==> config.mk <==
export PLATFORM = ihp-sg13g2
export DESIGN_NAME = cpu_controller
export DESIGN_NICKNAME = d
export VERILOG_FILES = /design/src/rtl/cpu_controller.sv
export SDC_FILE = /design/constraint.sdc
export NUM_CORES = 1
export LEC_CHECK = 0
export ABC_AREA = 1
export BUFFER_PORTS_ARGS = -buffer_cell sg13g2_buf_2
export CORE_AREA = 18 18 81 84
export CTS_BUF_LIST = sg13g2_buf_2 sg13g2_buf_4 sg13g2_buf_8
export CTS_CLUSTER_SIZE = 8
export DETAILED_ROUTE_END_ITERATION = 7
export DIE_AREA = 0 0 99 102
export PLACE_DENSITY = 0.63
export RECOVER_POWER = 100
export SETUP_SLACK_MARGIN = 0.15
export SKIP_CTS_REPAIR_TIMING = 1
export SYNTH_ARGS = -nofsm -noshare
export SYNTH_HDL_FRONTEND = slang
export SYNTH_SLANG_ARGS = --single-unit
==> constraint.sdc <==
create_clock -name CLK -period 1.06 [get_ports CLK]
set_input_delay 0.159 -clock CLK [delete_from_list [all_inputs] [get_ports CLK]]
set_output_delay 0.159 -clock CLK [all_outputs]
set_load 0.03 [all_outputs]
==> src/rtl/cpu_controller.sv <==
// Eight-phase instruction-cycle sequencer for the small CPU.
// Drives fetch, ALU, accumulator, PC and memory strobes from the opcode.
module cpu_controller #(
  parameter bit HLT_STICKY = 1'b0
) (
  input  logic       CLK,
  input  logic       RST_N,
  input  logic       RUN,
  input  logic [2:0] OPCODE,
  input  logic       ZERO,
  output logic       RD,
  output logic       WR,
  output logic       LOAD_IR,
  output logic       INC_PC,
  output logic       LOAD_PC,
  output logic       ALU_ENA,
  output logic       LOAD_ACC,
  output logic       DATACTL_ENA,
  output logic       HALT
);

  localparam logic [2:0] OP_HLT  = 3'b000;
  localparam logic [2:0] OP_SKZ  = 3'b001;
  localparam logic [2:0] OP_ADD  = 3'b010;
  localparam logic [2:0] OP_ANDD = 3'b011;
  localparam logic [2:0] OP_XORR = 3'b100;
  localparam logic [2:0] OP_LDA  = 3'b101;
  localparam logic [2:0] OP_STO  = 3'b110;
  localparam logic [2:0] OP_JMP  = 3'b111;

  typedef enum logic [2:0] {
    P0, P1, P2, P3, P4, P5, P6, P7
  } phase_e;

  typedef enum logic {
    RUNNING, HALTED
  } state_e;

  typedef struct packed {
    logic rd;
    logic wr;
    logic load_ir;
    logic inc_pc;
    logic load_pc;
    logic alu_ena;
    logic load_acc;
    logic datactl_ena;
    logic halt;
  } ctl_t;

  phase_e     r_phase, w_nphase;
  state_e     r_state, w_nstate;
  ctl_t       r_out, w_nout;
  logic [2:0] r_op, w_op;
  logic       r_skip, w_skip;
  logic       w_alu;

  // Outputs are computed for the phase being entered, so each
  // strobe is registered and covers exactly that phase.
  always_comb begin
    w_nphase = r_phase;
    w_nstate = r_state;
    w_nout   = '0;
    w_op     = (r_phase == P1) ? OPCODE : r_op;
    w_skip   = (r_phase == P3) ? ((r_op == OP_SKZ) && ZERO) : r_skip;
    w_alu    = (w_op == OP_ADD) || (w_op == OP_ANDD) ||
               (w_op == OP_XORR) || (w_op == OP_LDA);
    if (r_state == HALTED) begin
      w_nout.halt = 1'b1;
    end else begin
      unique case (r_phase)
        P7: begin
          // r_out.halt is only set in the P7 that ends an HLT
          if (HLT_STICKY && r_out.halt) begin
            w_nstate    = HALTED;
            w_nout.halt = 1'b1;
          end else if (RUN) begin
            w_nphase       = P0;
            w_nout.rd      = 1'b1;
            w_nout.load_ir = 1'b1;
            w_nout.inc_pc  = 1'b1;
          end
        end
        P0: begin
          w_nphase       = P1;
          w_nout.rd      = 1'b1;
          w_nout.load_ir = 1'b1;
          w_nout.inc_pc  = 1'b1;
        end
        P1: begin
          w_nphase    = P2;
          w_nout.halt = (w_op == OP_HLT);
        end
        P2: begin
          w_nphase  = P3;
          w_nout.rd = w_alu;
        end
        P3: begin
          w_nphase           = P4;
          w_nout.rd          = w_alu;
          w_nout.alu_ena     = w_alu;
          w_nout.inc_pc      = w_skip;
          w_nout.load_pc     = (w_op == OP_JMP);
          w_nout.datactl_ena = (w_op == OP_STO);
        end
        P4: begin
          w_nphase           = P5;
          w_nout.rd          = w_alu;
          w_nout.load_acc    = w_alu;
          w_nout.inc_pc      = w_skip;
          w_nout.load_pc     = (w_op == OP_JMP);
          w_nout.wr          = (w_op == OP_STO);
          w_nout.datactl_ena = (w_op == OP_STO);
        end
        P5: begin
          w_nphase           = P6;
          w_nout.datactl_ena = (w_op == OP_STO);
          w_nout.halt        = (w_op == OP_HLT);
        end
        P6: begin
          w_nphase    = P7;
          w_nout.halt = (w_op == OP_HLT);
        end
      endcase
    end
  end

  always_ff @(posedge CLK) begin
    if (!RST_N) begin
      r_phase <= P7;
      r_state <= RUNNING;
      r_out   <= '0;
      r_op    <= OP_SKZ;
      r_skip  <= 1'b0;
    end else begin
      r_phase <= w_nphase;
      r_state <= w_nstate;
      r_out   <= w_nout;
      r_op    <= w_op;
      r_skip  <= w_skip;
    end
  end

  assign RD          = r_out.rd;
  assign WR          = r_out.wr;
  assign LOAD_IR     = r_out.load_ir;
  assign INC_PC      = r_out.inc_pc;
  assign LOAD_PC     = r_out.load_pc;
  assign ALU_ENA     = r_out.alu_ena;
  assign LOAD_ACC    = r_out.load_acc;
  assign DATACTL_ENA = r_out.datactl_ena;
  assign HALT        = r_out.halt;

endmodule

## Yosys cells after proc, flatten, opt, wreduce, memory -nomap -nowiden

Cells that the tools add are included.

- Bits in registers: 16
- Bits of input ports: 7
- Output and inout port bits: 9
- Word-level logic and storage cells: 56

- Equal/unequal tests: 15
- Mux-type cells: 9
- Bitwise gates (word level): 5
- Reduce and logical (&&, ||, !) cells: 15

Operator list:

| kind | count |
|---|---|
| $eq 3x3->1 const B | 8 |
| $pmux 3 s8 | 1 |
| $eq 3x2->1 const B | 4 |
| $reduce_or 2->1 | 5 |
| $reduce_or 3->1 | 3 |
| $eq 3x1->1 const B | 2 |
| $logic_not 3->1 | 2 |
| $mux 3 | 2 |
| $pmux 1 s3 | 2 |
| $not 1->1 | 5 |
| $logic_or 1x1->1 | 3 |
| $mux 1 | 2 |
| $mux 2 | 1 |
| $ne 2x2->1 const B | 1 |
| $pmux 1 s2 | 1 |
| $reduce_and 2->1 | 1 |
| $logic_and 1x1->1 | 1 |

## Longest topological paths before layout

Gate-level depths: netlist (run 1).

- Depth after elaboration: 7
- Depth in mapped cells: 7

## Least setup slack after synthesis (run 1)

OpenSTA, ideal clock, no wires.

- Path kind: register to register
- Start: reg r_phase[0]
- End: reg r_out (netlist bit RD)
- Arrival: 0.709 ns
- Data required time: 0.935 ns
- Slack: 0.226 ns
- Cell stages (with the launch flop): 8
- Buffers on the path: 0
- Clock period less this slack: 0.834 ns
- Cells stage by stage: dfrbpq_1 inv_1 nor3_1 nand2b_1 nand2_1 nand2_1 nand3_1 a21oi_1

- Word-level cells in the longest chain between the ends: 7
- Elaborated cells on any way between the ends: 16
- Those cells by class: eq/ne: 9; mux: 2; reduce/logical: 5

RTL lines:

| item | RTL line | text |
|---|---|---|
| start: declaration | 51 | `phase_e r_phase, w_nphase;` |
| start signal: assignment | 136 | `r_phase <= w_nphase;` |
| $eq 3x1->1 | 64 | `w_op = (r_phase == P1) ? OPCODE : r_op;` |
| $mux 3 | 64 |  |
| $eq 3x2->1 | 66 | `w_alu = (w_op == OP_ADD) \|\| (w_op == OP_ANDD) \|\|` |
| $logic_or 1x1->1 (2 in series) | 66 |  |
| $logic_or 1x1->1 | 67 | `(w_op == OP_XORR) \|\| (w_op == OP_LDA);` |
| $pmux 1 s3 (*) | 71 | `unique case (r_phase)` |
| end signal: assignment | 138 | `r_out <= w_nout;` |
| end: declaration | 53 | `ctl_t r_out, w_nout;` |

Every way passes the cells marked *; elsewhere a longest branch is shown, timed or not.
A chain may end at the register's enable or synchronous reset.

## Worst setup path in the final report (run 1)

- Start: reg r_phase[1]
- End: reg r_out (netlist bit RD)

Same word-level chain as after synthesis.

==> metrics.md, run 1 <==
| Metric | Value |
|---|---|
| Well Taps | `0` |
| Die Height | `slightly above 100 um` |
| CTS root buffer | `buf_2` |
| Share of cells above drive strength 1 | `~26%` |
| # port buffers | `15` |
| Crit Path Max Fanout | `4` |
| Initial antenna violation count | `0` |
| Top post-synthesis cells by count | `21 x nand2_1, 16 x dfrbpq_1, 9 x inv_1, 9 x nor2_1, 7 x nand3_1` |
| Worst-Skew Late Latency | `about 0.18 ns` |
| PD cells | `778 nW/um^2` |
| Metal2 WL | `approximately 1400 um` |
| CP startpoint kind | `register` |
| Cells after Synth | `84` |
| Sequential element share of the synthesized area | `59.3%` |
| Rel. slew slack | `93.4%` |
| TritonCTS clock tree | `built` |
| Top_reg_cell synth | `dfrbpq_1` |
| Max-fanout violation count | `0` |
| Synth area leaders | `dfrbpq_1 59%, nand2_1 12%, nor2_1 4.9%` |
| Yosys cell types | `16` |
| Routed vias | `~650` |
| Area of the multi-input gates | `around 540 um^2` |
| Hpwl dp | `around 1800 um` |
| Avg WL per Cell | `~19 um` |
| Core Rows | `17` |
| FF+latch area | `787 um^2` |
| Drc violations | `0` |
| Final setup violation count | `0` |
| Warning count from the yosys run | `1` |
| GP Congestion | `0.452` |
| Antenna-violating nets left | `0` |
| Vias in the first global route | `about 600` |
| Cell area after synthesis | `1320 um^2` |
| Synthesis-to-layout area growth | `31.6%` |
| CTS Buf Count | `5` |
| Initial Util | `roughly a third` |
| Final hold vios | `0` |
| Total GRT Usage | `between 3 and 4%` |
| IO Pins | `16` |
| Routed Wire Length | `around 2400 um` |
| Clock Sinks | `16` |
| Most common cell in the synthesized netlist | `nand2_1` |
| Bufs on Longest Clock Path | `2` |
| Synthesized flop and latch total | `16` |
| Drt first pass iters | `4` |
| Worst Setup End Kind | `register` |
| First-pass GRT wire length | `3710 um` |
| H-Tree Depth | `2` |
| Synth area leader | `dfrbpq_1` |
| Crit Path Class | `register to register` |
| Filler Cell Count | `260` |
| Arr. time, crit path | `approximately 1 ns` |
| RSZ-0062 raised after global routing | `yes` |
| Final net count | `138` |
| Required time of the worst setup path | `approximately 1.1 ns` |
| WL Metal3 | `~860 um` |
| DRT iter0 DRCs | `62` |
| Largest net degree at the start of global routing | `8` |
| Worst-path clk slew | `roughly 0.05 ns` |
| Core Region | `roughly 4000 um^2` |
| VDD IR max | `approximately 0.0036 V` |
| Overall power | `~1.4 mW` |
| Hold Crit Class | `input pin to register` |
| Metal4 wire len | `between 100 and 150 um` |
| Util after Layout | `between 40 and 50%` |
| Die area | `approximately 10000 um^2` |
| Syn_area_per_cell | `around 16 um^2` |
| Worst Skew | `about 0.0034 ns` |
| Fin crit share | `about nine tenths` |
| Max Freq | `~1.0 GHz` |
| Period minus WS final | `between 0.9 and 1 ns` |
| Setup TNS | `0 ns` |
| Die Wd | `between 90 and 100 um` |
| Leakage | `~150 nW` |
| Via density | `roughly 5` |
| Slew @ Worst Pin | `roughly 0.16 ns` |
| Max Cap Viol | `0` |
| ANT cells | `0` |
| Final Max Slew Viols | `0` |
| Synth top area share | `around 59%` |
| Worst hold slack | `0.179 ns` |
| Status | `finished, final reports clean` |
| Total gr overflow | `0` |
worst max-delay path, cell delays in order, from the launching register on:
cell and delay, ns:
dfrbpq_2 0.21, nor2_2 0.09, nand2_2 0.09, buf_4 0.10
nand2_1 0.05, nand2_2 0.07, nand2_2 0.05, nand3_1 0.07
a21oi_1 0.10
layer usage:
| metal | global-route usage (%) | up-vias | part of all wire, % |
|---|---|---|---|
| Metal5 | 0 | - | 0 |
| Metal4 | 0 | 0 | 5.0 |
| Metal3 | 4.83 | 19 | 36 |
| Metal2 | 9.73 | 273 | 59 |
| Metal1 | - | 359 | - |
flip-flops by register name, summed over array words and instances, names as in the netlist:
register and cells:
r_phase 3, r_skip 1, LOAD_ACC 1, LOAD_PC 1, ALU_ENA 1, WR 1, LOAD_IR 1, HALT 1
RD 1, r_op 3, DATACTL_ENA 1, INC_PC 1
layout by cell type, fill, tap and decap left out, drive strengths merged:
| cell | synthesis | routed |
|---|---|---|
| buf | 0 | 30 |
| nand2 | 22 | 22 |
| tiehi | 1 | 16 |
| dfrbpq | 16 | 16 |
| nor2 | 11 | 11 |
| inv | 9 | 9 |
| nand3 | 7 | 7 |
| nand2b | 4 | 4 |
| nor3 | 4 | 4 |
| o21ai | 3 | 3 |
| a21oi | 3 | 3 |
| nand4 | 1 | 1 |
| and2 | 1 | 1 |
| a22oi | 1 | 1 |
| nor4 | 1 | 1 |
final timing paths:
path	end	cells after the start	slack, ns	from
max	RD$_SDFF_PN0_	8	0.10	r_phase[1]$_SDFFE_PN1P_
min	INC_PC$_SDFF_PN0_	3	0.18	RST_N
max reg2reg	RD$_SDFF_PN0_	8	0.10	r_phase[1]$_SDFFE_PN1P_
min reg2reg	r_skip$_SDFF_PN0_	3	0.37	r_skip$_SDFF_PN0_
metrics by stage:
| stage | area, um^2 | worst slack, ns | instances |
|---|---|---|---|
| detailed placement | 1570 | 0.0708 | 114 |
| finish | 1740 | 0.103 | 129 |
| global route | 1740 | 0.0256 | 129 |
| floorplan | 1430 | 0.226 | 99 |
| global placement | 1570 | 0.0987 | 114 |
| CTS | 1610 | 0.0535 | 119 |
where the power goes:
group	total, mW	switching, mW	internal (mW)
sequential	0.893	0.0231	0.870
clock	0.219	0.126	0.0931
combinational	0.242	0.159	0.0823
total	1.35	0.308	1.05
area by class of cell:
type / instances / share of cell area, %
Sequential cell: 16 / 45.3
Clock buffer: 5 / 2.61
Multi-Input combinational cell: 58 / 30.9
Tie cell: 16 / 6.67
Timing Repair Buffer: 25 / 11.5
Inverter: 9 / 3.13
cell families after synthesis:
family          share of synthesized area [%]
compound gates                           4.94
buf+inv                                  3.70
flops                                    59.3
simple gates                             31.6
other cells                             0.549
Note: power is estimated with default switching activity, not from simulation.
==> run 2: changes to the inputs <==
SETUP_SLACK_MARGIN = 0.1   (was 0.15)
==> metrics.md, run 2 (synthesis gave the netlist of run 1 again) <==
| Metric | Value |
|---|---|
| Status | `finished, final reports clean` |
| First-pass GRT wire length | `3710 um (unchanged)` |
| # port buffers | `15 (unchanged)` |
| Final hold vios | `0 (unchanged)` |
| Die Wd | `99 um (unchanged)` |
| Leakage | `148 nW (+0.95%)` |
| Total gr overflow | `0 (unchanged)` |
| Core Region | `4010 um^2 (unchanged)` |
| Well Taps | `0 (unchanged)` |
| DRT iter0 DRCs | `57 (-8.1%)` |
| Crit Path Max Fanout | `4 (unchanged)` |
| Worst hold slack | `0.181 ns (+0.00266 ns)` |
| Bufs on Longest Clock Path | `2 (unchanged)` |
| Period minus WS final | `0.939 ns (-0.0180 ns)` |
| Hold Crit Class | `input pin to register` |
| Avg WL per Cell | `18.6 um (+0.31%)` |
| Clock Sinks | `16 (unchanged)` |
| Worst path most repeated cell | `buf_1` |
| Rel. slew slack | `93.1% (-0.30 points)` |
| Crit path cell chain | `buf_1 -> buf_1 -> inv_1 -> nor2_1 -> a22oi_1 -> a21oi_1` |
| Die Height | `102 um (unchanged)` |
| Worst-path clk slew | `0.05 ns (about the same)` |
| Commonest cells after routing, fill and taps aside | `16 x tiehi, 15 x buf_1, 13 x dfrbpq_1` |
| Via density | `4.95 (-1.9%)` |
| Max Freq | `1.07 GHz (+1.9%)` |
| Worst Setup End Kind | `register` |
| Biggest regs | `r_op (3), r_phase (3)` |
| Hold path depth | `3 (unchanged)` |
| WL Metal3 | `851 um (-1.4%)` |
| H-Tree Depth | `2 (unchanged)` |
| Setup TNS | `0 ns (unchanged)` |
| Initial antenna violation count | `0 (unchanged)` |
| Drt first pass iters | `4 (unchanged)` |
| Total GRT Usage | `3.51% (unchanged)` |
| Worst Skew | `0.00353 ns (+0.000176 ns)` |
| Largest net degree at the start of global routing | `8 (unchanged)` |
| Critical path buffers and inverters | `3 (+2)` |
| Final Max Slew Viols | `0 (unchanged)` |
| Metal2 WL | `1430 um (+1.1%)` |
| Reg2Reg Depth | `6 (-2)` |
| Stages on worst setup path | `6 (-2)` |
| RSZ-0062 raised after global routing | `yes` |
| Arr. time, crit path | `0.99 ns (-0.02 ns)` |
| Hpwl dp | `1760 um (unchanged)` |
| GP Congestion | `0.452 (unchanged)` |
| Synthesis-to-layout area growth | `28.0%` |
| Metal4 wire len | `51 um (-57%)` |
| IO Pins | `16 (unchanged)` |
| Share of cells above drive strength 1 | `22.4% (-3.2 points)` |
| Vias in the first global route | `604 (unchanged)` |
| Final setup violation count | `0 (unchanged)` |
| ANT cells | `0 (unchanged)` |
| Die area | `10100 um^2 (unchanged)` |
| PD cells | `792 nW/um^2 (+1.8%)` |
| CTS root buffer | `buf_2` |
| Slew @ Worst Pin | `0.172 ns (+0.00742 ns)` |
| CP startpoint kind | `register` |
| Routed vias | `619 (-4.9%)` |
| Commonest non-fill, non-tap cell in the layout | `tiehi` |
| Initial Util | `33.0% (unchanged)` |
| Drc violations | `0 (unchanged)` |
| Slowest CP cell | `dfrbpq_2` |
| Family with the most delay on the worst path | `buffers and inverters` |
| Max-fanout violation count | `0 (unchanged)` |
| Core Rows | `17 (unchanged)` |
| CP peak stage delay | `0.21 ns (about the same)` |
| Antenna-violating nets left | `0 (unchanged)` |
| Worst-Skew Late Latency | `0.18 ns (about the same)` |
| CTS Buf Count | `5 (unchanged)` |
| Max Cap Viol | `0 (unchanged)` |
| Routed Wire Length | `2330 um (-2.8%)` |
| Final net count | `134 (-2.9%)` |
| Crit Path Class | `register to register` |
| R2r setup slk | `0.12 ns (+0.02 ns)` |
| VDD IR max | `0.00361 V (-0.68%)` |
| TritonCTS clock tree | `built` |
| Fin crit share | `88.6% (-1.7 points)` |
| Required time of the worst setup path | `1.11 ns (about the same)` |
run 2: final timing paths:
| check | end | from |
|---|---|---|
| max | RD$_SDFF_PN0_ | r_phase[2]$_SDFFE_PN1P_ |
| min reg2reg | r_phase[0]$_SDFFE_PN1P_ | r_phase[0]$_SDFFE_PN1P_ |
| max reg2reg | RD$_SDFF_PN0_ | r_phase[2]$_SDFFE_PN1P_ |
| min | INC_PC$_SDFF_PN0_ | RST_N |
run 2: layout make-up:
class	instances	area, um^2
fillers	267	2320
flip-flops and latches	16	789
multi-input cells	58	530
repair buffers	21	163
tie cells	16	116
inverters	9	49.0
clock buffers	5	45.4
run 2: worst reg2reg max path, stage delays in order, from the launching register on:
cell and delay, ns:
dfrbpq_2 0.21, buf_1 0.12, buf_1 0.10, inv_1 0.05
nor2_1 0.09, a22oi_1 0.13, a21oi_1 0.12
run 2: per-layer routing:
metal   global-route usage (%)  part of all wire, %
Metal3                    4.83                   37
Metal4                       0                  2.2
Metal5                       0                    0
Metal2                    9.73                   61
run 2: metrics by stage:
step / cell area, um^2 / setup slack, ns / util, % / std cells / total power [mW]
2_1_floorplan: 1430 / 0.226 / - / 99 / 1.04
3_3_place_gp: 1570 / 0.0987 / 39.1 / 114 / 1.09
3_5_place_dp: 1570 / 0.0708 / 39.1 / 114 / 1.09
4_1_cts: 1610 / 0.0535 / 40.2 / 119 / 1.31
5_1_grt: 1690 / 0.0237 / 42.2 / 125 / 1.42
6_report: 1690 / 0.121 / 42.2 / 125 / 1.34
run 2: power breakdown:
group,internal (mW),switching (mW)
registers,0.872,0.0221
logic,0.0743,0.155
clock network,0.0931,0.124
total,1.04,0.301
==> run 3: changes to the inputs <==
--- a/config.mk
+++ b/config.mk
@@ -14,5 +14,5 @@
 export DIE_AREA = 0 0 99 102
 export PLACE_DENSITY = 0.63
-export RECOVER_POWER = 100
+export RECOVER_POWER = 50
 export SETUP_SLACK_MARGIN = 0.1
 export SKIP_CTS_REPAIR_TIMING = 1
==> constraint.sdc (replaced) <==
create_clock -name CLK -period 1.06 [get_ports CLK]
set_input_delay 0.159 -clock CLK [delete_from_list [all_inputs] [get_ports CLK]]
set_output_delay 0.159 -clock CLK [all_outputs]
set_load 0.01 [all_outputs]
==> metrics.md, run 3 (synthesis gave the netlist of run 1 again) <==
| Metric | Value |
|---|---|
| Status | `finished, final reports clean` |
| ANT cells | `0 (unchanged)` |
| Setup TNS | `0 ns (unchanged)` |
| Routed vias | `629 (+1.6%)` |
| Switch share | `21.8% (-0.62 points)` |
| Via density | `5.03 (+1.6%)` |
| RSZ-0062 raised after global routing | `yes` |
| Clock Sinks | `16 (unchanged)` |
| CP startpoint kind | `register` |
| Drt first pass iters | `4 (unchanged)` |
| Worst Setup End Kind | `register` |
| Worst Min Path Start | `RST_N` |
| First-pass GRT wire length | `3710 um (unchanged)` |
| Core Region | `4010 um^2 (unchanged)` |
| DRT iter0 DRCs | `57 (unchanged)` |
| PD cells | `785 nW/um^2 (-0.88%)` |
| CTS root buffer | `buf_2` |
| Period minus WS final | `0.940 ns (+0.00134 ns)` |
| Arr. time, crit path | `0.99 ns (about the same)` |
| Rel. slew slack | `92.8% (-0.33 points)` |
| Die Wd | `99 um (unchanged)` |
| CTS Buf Count | `5 (unchanged)` |
| Crit Path Class | `register to register` |
| H-Tree Depth | `2 (unchanged)` |
| Biggest regs | `r_op (3), r_phase (3)` |
| VDD IR max | `0.00361 V (+0.10%)` |
| Register share of total power | `67.2% (+0.5 points)` |
| R2r setup slk | `0.12 ns (about the same)` |
| Area of the multi-input gates | `530 um^2 (unchanged)` |
| Worst R2R End | `RD$_SDFF_PN0_` |
| Synthesis-to-layout area growth | `28.1%` |
| Hold path depth | `3 (unchanged)` |
| GP Congestion | `0.452 (unchanged)` |
| Drc violations | `0 (unchanged)` |
| Core Rows | `17 (unchanged)` |
| Filler Cell Count | `266 (-0.37%)` |
| Worst Skew | `0.00353 ns (+0.0000000500 ns)` |
| Final hold vios | `0 (unchanged)` |
| Total gr overflow | `0 (unchanged)` |
| Total GRT Usage | `3.51% (unchanged)` |
| Endpoint, Worst Hold | `INC_PC$_SDFF_PN0_` |
| Worst-Skew Late Latency | `0.18 ns (about the same)` |
| Share of total power in the clock network | `16.3% (about the same)` |
| Max Freq | `1.06 GHz (-0.14%)` |
| # port buffers | `15 (unchanged)` |
| Avg WL per Cell | `18.7 um (+0.43%)` |
| Pint | `1.04 mW (about the same)` |
| Commonest cells after routing, fill and taps aside | `16 x tiehi, 15 x buf_1, 13 x dfrbpq_1` |
| Commonest non-fill, non-tap cell in the layout | `tiehi` |
| Vias in the first global route | `604 (unchanged)` |
| Crit Path Max Fanout | `4 (unchanged)` |
| Hpwl dp | `1760 um (unchanged)` |
| Leakage | `148 nW (about the same)` |
| Share of cells above drive strength 1 | `23.2% (+0.80 points)` |
| Bufs on Longest Clock Path | `2 (unchanged)` |
| Slew @ Worst Pin | `0.180 ns (+0.00818 ns)` |
| Antenna-violating nets left | `0 (unchanged)` |
| Max-fanout violation count | `0 (unchanged)` |
| Hold Crit Class | `input pin to register` |
| Fin crit share | `88.7% (+0.13 points)` |
| Routed Wire Length | `2340 um (+0.43%)` |
| Final net count | `134 (unchanged)` |
| Die Height | `102 um (unchanged)` |
| Die area | `10100 um^2 (unchanged)` |
| Final setup violation count | `0 (unchanged)` |
| FF+latch area | `789 um^2 (unchanged)` |
| Initial antenna violation count | `0 (unchanged)` |
| Worst r2r src | `r_phase[2]$_SDFFE_PN1P_` |
| Required time of the worst setup path | `1.11 ns (about the same)` |
| Worst-path clk slew | `0.05 ns (about the same)` |
| Sw power | `0.291 mW (-3.5%)` |
| Reg2Reg Depth | `6 (unchanged)` |
| Well Taps | `0 (unchanged)` |
| Util after Layout | `42.3% (+0.045 points)` |
| Max Cap Viol | `0 (unchanged)` |
| TritonCTS clock tree | `built` |
| Initial Util | `33.0% (unchanged)` |
| Largest net degree at the start of global routing | `8 (unchanged)` |
| Final Max Slew Viols | `0 (unchanged)` |
| IO Pins | `16 (unchanged)` |
| Comb pwr share | `16.5% (-0.6 points)` |
-- run 3: layout make-up --
type                    instances  area share (%)
multi-input cells              58            31.3
repair buffers                 21            9.64
inverters                       9            3.00
flip-flops and latches         16            46.6
clock buffers                   5            2.68
tie cells                      16            6.85
-- run 3: layer usage --
| metal | routed length (um) | part of all wire [%] | global-route usage, % |
|---|---|---|---|
| Metal2 | 1440 | 62 | 9.73 |
| Metal3 | 856 | 37 | 4.83 |
| Metal4 | 41 | 1.8 | 0 |
| Metal5 | 0 | 0 | 0 |
-- run 3: worst max-delay path by stage --
stage	startpoint	endpoint	cells after the start
floorplan	r_phase[0]$_SDFFE_PN1P_	RD$_SDFF_PN0_	7
global placement	r_phase[0]$_SDFFE_PN1P_	RD$_SDFF_PN0_	7
detailed placement	r_phase[0]$_SDFFE_PN1P_	RD$_SDFF_PN0_	7
CTS	r_phase[0]$_SDFFE_PN1P_	RD$_SDFF_PN0_	7
global route	r_phase[1]$_SDFFE_PN1P_	DATACTL_ENA$_SDFF_PP0_	7
finish	r_phase[2]$_SDFFE_PN1P_	RD$_SDFF_PN0_	6
-- run 3: power by group through the flow --
stage                     sequential, mW  clock, mW  combinational [mW]
final                              0.894      0.217               0.219
after global routing               0.895      0.267               0.249
after CTS                          0.892      0.233               0.177
after detailed placement           0.904          0               0.177
after global placement             0.902          0               0.176
after floorplan                    0.902          0               0.122
-- run 3: critical path, stage by stage (launching register included) --
cell      delay (ns)
dfrbpq_2        0.21
buf_1           0.12
buf_1           0.10
inv_1           0.05
nor2_1          0.09
a22oi_1         0.13
a21oi_1         0.12
-- run 3: through the flow --
step / hold slack (ns) / instance area, um^2 / power (mW) / worst slack [ns] / instances
after floorplan: 0.244 / 1430 / 1.02 / 0.226 / 99
after global placement: 0.333 / 1570 / 1.08 / 0.0987 / 114
after detailed placement: 0.331 / 1570 / 1.08 / 0.0708 / 114
after CTS: 0.171 / 1610 / 1.30 / 0.0535 / 119
after global routing: 0.161 / 1690 / 1.41 / 0.0319 / 125
final: 0.181 / 1690 / 1.33 / 0.120 / 125
